`config.mk`:
```
export PLATFORM = ihp-sg13g2
export DESIGN_NAME = gerador_de_sequencia
export DESIGN_NICKNAME = d
export VERILOG_FILES = /design/src/rtl/gerador_de_sequencia.sv
export SDC_FILE = /design/constraint.sdc
export NUM_CORES = 1
export LEC_CHECK = 0
export BUFFER_PORTS_ARGS = -buffer_cell sg13g2_buf_2
export CAP_MARGIN = 20
export CELL_PAD_IN_SITES_DETAIL_PLACEMENT = 1
export CELL_PAD_IN_SITES_GLOBAL_PLACEMENT = 1
export CORE_ASPECT_RATIO = 0.9
export CORE_MARGIN = 20
export CORE_UTILIZATION = 41
export DETAILED_ROUTE_END_ITERATION = 10
export GPL_TIMING_DRIVEN = 0
export PLACE_DENSITY_LB_ADDON = 0.1
export SLEW_MARGIN = 20
export SYNTH_ARGS = -nofsm -noshare
export SYNTH_HDL_FRONTEND = slang
export SYNTH_SLANG_ARGS = --single-unit
```
`constraint.sdc`:
```
create_clock -name clk -period 1 [get_ports clk]
set_input_delay 0.2 -clock clk [delete_from_list [all_inputs] [get_ports clk]]
set_output_delay 0.2 -clock clk [all_outputs]
set_load 0.01 [all_outputs]
```
`src/rtl/gerador_de_sequencia.sv`:
```
// Serial word transmitter: shifts a captured word out MSB-first, repeated a
// programmable number of times, with a valid strobe and a busy/done handshake.
module gerador_de_sequencia #(
    parameter int LARGURA = 8,
    parameter int CONT_W  = 4
) (
    input  logic               clk,
    input  logic               reset,
    input  logic               start,
    input  logic [LARGURA-1:0] dado,
    input  logic [CONT_W-1:0]  repeticoes,
    output logic               out_bit,
    output logic               bit_valido,
    output logic               ocupado,
    output logic               fim
);

    localparam int BIT_W = $clog2(LARGURA);
    localparam logic [BIT_W-1:0] ULTIMO = BIT_W'(LARGURA - 1);

    typedef enum logic [1:0] {
        OCIOSO    = 2'd0,
        TRANSMITE = 2'd1,
        FIM       = 2'd2
    } estado_t;

    estado_t            estado;
    logic [LARGURA-1:0] desloc;
    logic [LARGURA-1:0] palavra;
    logic [BIT_W-1:0]   cont_bit;
    logic [CONT_W-1:0]  cont_rep;

    // The shift register is zero outside a payload, so its MSB is the serial line.
    assign out_bit = desloc[LARGURA-1];

    always_ff @(posedge clk or posedge reset) begin
        if (reset) begin
            estado     <= OCIOSO;
            desloc     <= '0;
            palavra    <= '0;
            cont_bit   <= '0;
            cont_rep   <= '0;
            bit_valido <= 1'b0;
            ocupado    <= 1'b0;
            fim        <= 1'b0;
        end else begin
            case (estado)
                OCIOSO: begin
                    bit_valido <= 1'b0;
                    ocupado    <= 1'b0;
                    fim        <= 1'b0;
                    if (start) begin
                        palavra  <= dado;
                        cont_rep <= repeticoes;
                        cont_bit <= ULTIMO;
                        ocupado  <= 1'b1;
                        if (repeticoes != '0) begin
                            desloc     <= dado;
                            bit_valido <= 1'b1;
                            estado     <= TRANSMITE;
                        end else begin
                            fim    <= 1'b1;
                            estado <= FIM;
                        end
                    end
                end
                TRANSMITE: begin
                    if (cont_bit != '0) begin
                        desloc   <= {desloc[LARGURA-2:0], 1'b0};
                        cont_bit <= cont_bit - 1'b1;
                    end else if (cont_rep > 1) begin
                        // Reload the next copy on the same edge so the stream has no gap.
                        desloc   <= palavra;
                        cont_rep <= cont_rep - 1'b1;
                        cont_bit <= ULTIMO;
                    end else begin
                        desloc     <= '0;
                        cont_rep   <= '0;
                        bit_valido <= 1'b0;
                        fim        <= 1'b1;
                        estado     <= FIM;
                    end
                end
                FIM: begin
                    fim     <= 1'b0;
                    ocupado <= 1'b0;
                    estado  <= OCIOSO;
                end
                default: begin
                    desloc     <= '0;
                    bit_valido <= 1'b0;
                    ocupado    <= 1'b0;
                    fim        <= 1'b0;
                    estado     <= OCIOSO;
                end
            endcase
        end
    end

endmodule

```
## Word level (Yosys, flattened, before mapping)

Cells that the tools add are included.

- Input port bits: 15
- Register bits after elaboration: 28

- Magnitude comparators: 1
- Reductions and logical operators: 11
- Bitwise logic cells: 1
- Muxes and demuxes: 30
- $add $sub $neg: 2
- Equality and inequality tests: 7

Operators with widths:

| kind | count |
|---|---|
| $mux 8 | 4 |
| $pmux 8 s3 | 1 |
| $reduce_and 3->1 | 5 |
| $mux 4 | 3 |
| $mux 1 | 9 |
| $mux 3 | 3 |
| $mux 2 | 4 |
| $ne 2x2->1 const B | 4 |
| $pmux 4 s2 | 1 |
| $pmux 3 s2 | 1 |
| $gt 4x1->1 const B | 1 |
| $pmux 1 s2 | 2 |
| $pmux 2 s2 | 1 |
| $reduce_and 2->1 | 2 |
| $reduce_bool 4->1 | 1 |
| $sub 4x1->4 const B | 1 |
| $ne 3x3->1 const B | 1 |
| $pmux 1 s3 | 1 |
| $reduce_bool 3->1 | 1 |
| $sub 3x1->3 const B | 1 |
| $eq 2x1->1 const B | 1 |
| $eq 2x2->1 const B | 1 |
| $logic_not 2->1 | 1 |
| $reduce_bool 2->1 | 1 |
| $not 1->1 | 1 |

## Longest topological paths before layout

- Depth in word-level cells: 4
- Mapped depth: 6
- Depth with buffers taken out: 4

## Worst setup path after synthesis

No wires, ideal clock.

- Path type: register -> register
- Start point: register cont_bit[0]
- End point: register desloc[7]
- Library setup time: 128 ps
- Slack: 75 ps
- Data arrival time: 797 ps
- Required time: 872 ps
- Stages on the path, launching flop included: 6
- Buffers on the path: 1
- Path through: dfrbpq_1 > or3_1 > buf_4 > nor3_2 > a21oi_1 > a22oi_1

- Longest elaborated chain between the ends: 3

Ends and longest elaborated chain:

| element | line | source |
|---|---|---|
| start, declared | 30 | `logic [BIT_W-1:0] cont_bit;` |
| start signal, assigned | 70 | `cont_bit <= cont_bit - 1'b1;` |
| $reduce_bool 3->1 | 68 | `if (cont_bit != '0) begin` |
| $mux 8 | 68 |  |
| $pmux 8 s3 | 47 | `case (estado)` |
| end signal, assigned | 58 | `desloc <= dado;` |
| end signal, assigned | 69 | `desloc <= {desloc[LARGURA-2:0], 1'b0};` |
| end signal, assigned | 73 | `desloc <= palavra;` |
| end, declared | 28 | `logic [LARGURA-1:0] desloc;` |

Every way passes these cells.
A chain may end at the register's enable or synchronous reset.

## Worst setup path after layout

- Start point: register estado[0]
- End point: register desloc[3]

- Longest elaborated chain between the ends: 3
- Elaborated cells between the ends (all ways): 8

Ends and longest elaborated chain:

| element | line | source |
|---|---|---|
| start, declared | 27 | `estado_t estado;` |
| start signal, assigned | 38 | `estado <= OCIOSO;` |
| start signal, assigned | 60 | `estado <= TRANSMITE;` |
| start signal, assigned | 63 | `estado <= FIM;` |
| $logic_not 2->1 or $eq 2x2->1 (tied branches) | 47 |  |
| $ne 2x2->1 (no source line) or $not 1->1 (tied branches) | n/a |  |
| $reduce_and 3->1 (no source line) | n/a |  |

Parallel ways exist; a longest one is shown, timed or not.

==> results by group <==
Setup path
  • Type of origin of the critical path: flop
  • Worst reg2reg endpoint: desloc[3]
  • Worst Path Arrival: 1110 ps
  • Critical path required time: 1080 ps
  • Setup CP Type: flop to flop
  • Crit Path Max Fanout: 8
  • Reg2Reg Setup Slack: -30 ps
  • Setup crit end kind: flop
  • Reg2Reg Depth: 8
  • Crit Reg-Reg Startpoint: estado[0]

Finish
  • # nets final: 226
  • Area grow syn2layout: 26.3%
  • Fin cells: 209
  • Layout cell share with drive strength beyond 1: 29.2%
  • Area of the multi-input gates: 0.00116 mm²
  • Fillers: 402
  • Ant diodes: 0
  • Area of all sequential standard cells: 0.00138 mm²
  • Leading cell types in the layout, fill and taps excluded: 23 x buf_2, 23 x dfrbpq_1, 19 x buf_1, 18 x a22oi_1, 15 x inv_1

Floorplan
  • Tapcells inserted: 0
  • Initial core utilization: 43.6%
  • Top Ports: 19
  • DIE WIDTH: 124 µm
  • Die area: 0.0144 mm²
  • Die Span Y: 116 µm
  • Core Region: 0.00603 mm²
  • Num rows: 19

Hold path
  • Hold-critical path endpoint: palavra[4]
  • Hold Path Origin: dado[4]
  • HP Class: primary input to flop
  • WHS Path Cells: 2

Status
  • Failing checks: setup timing
  • Status: finished, violations left

CTS
  • Cts bufs inserted: 5
  • H-Tree Depth: 2
  • TritonCTS clock tree: built
  • CTS sink count: 28
  • Clock Tree Root: buf_4
  • CTS clock-pin slew for the worst setup and hold paths: 50 ps
  • Post-CTS Hold Fix Bufs: 0
  • Clock Path Buffers: 2
  • Worst skew pair latency: 200 ps

Yosys
  • Area contributors post-synth: dfrbpq_1 52%, a22oi_1 7.4%, mux2_1 5.5%
  • Post-synthesis net count: 173
  • Complex-gate fraction of the synthesized area: 19.6%
  • Largest family of logic cells by synthesized area: compound AO/OA/AOI/OAI gates
  • Sequential element share of the synthesized area: 52.2%
  • Largest area contributor in the netlist: dfrbpq_1
  • Syn Inst Count: 158
  • Library cells used by synthesis: 25
  • Register bit count reported by yosys: 28
  • Yosys warns: 1
  • Multiplexer area fraction after synthesis: 5.52%
  • Post-synthesis xor/xnor area fraction: 0%
  • Synthesized area: 0.00263 mm²
  • Simple logic cell fraction of the synthesized area: 16.6%
  • Mean post-synth cell area: 16.6 µm²
  • Top-area cell type share of the netlist area: 52.2%
  • Ys flop type: dfrbpq_1

Power
  • Ratio of total power to cell area: 1470 mW/mm²
  • LEAKAGE: 0.171 µW
  • Worst vdd ir: 0.0116 V

Drt
  • DRC Markers: 0
  • Vias: 1343
  • Metal4 routed WL: 82 µm
  • First DRT Iteration DRCs: 58
  • Detailed Routing Iterations Pass 1: 4
  • Metal2 Wirelength: 3460 µm
  • Routed len/inst: 29.6 µm
  • Wirelength, routed: 6190 µm
  • Final ANT Viol Nets: 0
  • WL Metal3: 2650 µm
  • Drt via density: 6.43

STA
  • Tightest Pin Transition: 266 ps
  • Clock Skew: 3.11 ps
  • Hold slack final: 193 ps
  • Unrepaired setup endpoints after global routing: true
  • Clock period minus worst slack: 1030 ps
  • Max-fanout violation count: 0
  • Fmax: 971 MHz
  • Final hold viol count: 0
  • Worst setup margin: -29.6 ps
  • Slew Limit Fails: 0
  • Slew Limit Headroom: 89.4%
  • Final critical-path share of the clock period: 103%
  • Final setup fails: 8

GRT
  • Total congestion overflow: 0
  • Initial antenna violation count: 0
  • Vias in the first global route: 1412
  • Global-route wire length before repair: 9390 µm
  • GRT Overall Usage: 5.86%
  • Largest net degree at the start of global routing: 9

Placed design
  • IO Port Bufs: 18
  • Pre-CTS setup slack: -327 ps
  • Post-DP HPWL: 4330 µm
  • Routability cong.: 0.483
  • Placed cells: 189

Job
  • Max-cap violation count: 0
[synthesized netlist by cell type, types with 2 or more instances]
master    count
buf_2         3
nand3_1       2
nand2_1       4
inv_1        15
nor4_1        2
dfrbpq_1     28
nor2b_1       8
mux2_1        8
nor3_1        7
a221oi_1      2
a21o_1        4
a21oi_1      12
buf_4         2
nor2_1       16
buf_1         3
and2_1        3
a22oi_1      18
o21ai_1      13
or2_1         2
[cells by family after synthesis]
kind of cell,Yosys count
AO/OA/AOI/OAI,50
buffers and inverters,23
flip-flops,28
multiplexers,8
AND/OR/NAND/NOR,49
[routing by layer]
layer | track usage (%) | up-vias | share of wire [%]
Metal1 | - | 687 | -
Metal2 | 14.7 | 643 | 56
Metal3 | 9.36 | 13 | 43
Metal4 | 0 | 0 | 1.3
Metal5 | 0 | - | 0
[report_power, final]
part	internal (µW)	switching [µW]
Sequential	2270	202
Combinational	996	995
Clock	185	242
[timing repair]
| action | 4_1_cts | 5_1_grt |
|---|---|---|
| endpoints found under the setup margin | 26 | 25 |
| cloned | 0 | 0 |
| pin swaps | 3 | 14 |
| gates resized for setup | 25 | 18 |
| setup buffers | 5 | 10 |
| endpoints found under the hold margin | 0 | 0 |
[critical path, cell delays in order (launching register included)]
cell      delay, ps
dfrbpq_2        200
buf_8            80
buf_16           70
nand2b_2         80
buf_8           100
nor3_2          110
buf_8           120
a21oi_2          60
a22oi_1          90
[metrics by stage]
step / setup TNS, ps / total power (µW) / area, µm² / utilization (%)
after detailed placement: -6320 / 3930 / 2890 / 47.8
after CTS: -44.5 / 4560 / 3120 / 51.7
after global routing: -598 / 5160 / 3320 / 55.0
after floorplan: 0 / 3440 / 2630 / -
final: -173 / 4890 / 3320 / 55.0
after global placement: -6020 / 3800 / 2790 / 46.3
[state kept, by name, indices dropped and copies added (netlist names)]
signal and cells:
ocupado 1, cont_rep 4, bit_valido 1, estado 2, palavra 8, desloc 8, cont_bit 3, fim 1
[area by class of cell]
class | instances | share of cell area (%)
inverter | 15 | 2.46
clock buffer | 5 | 2.19
sequential | 28 | 41.6
multi-input combinational | 107 | 35.0
timing repair buffer | 46 | 16.1
buffer | 8 | 2.73
[worst max path at each step]
stage                   from   endpoint  cells past startpoint
4_1_cts          cont_bit[1]  desloc[7]                      7
2_1_floorplan    cont_bit[0]  desloc[7]                      5
3_3_place_gp   repeticoes[2]  desloc[5]                      6
6_report           estado[0]  desloc[3]                      8
3_5_place_dp   repeticoes[2]  desloc[5]                      7
5_1_grt            estado[0]  desloc[3]                      8
Note: power is estimated with default switching activity, not from simulation.
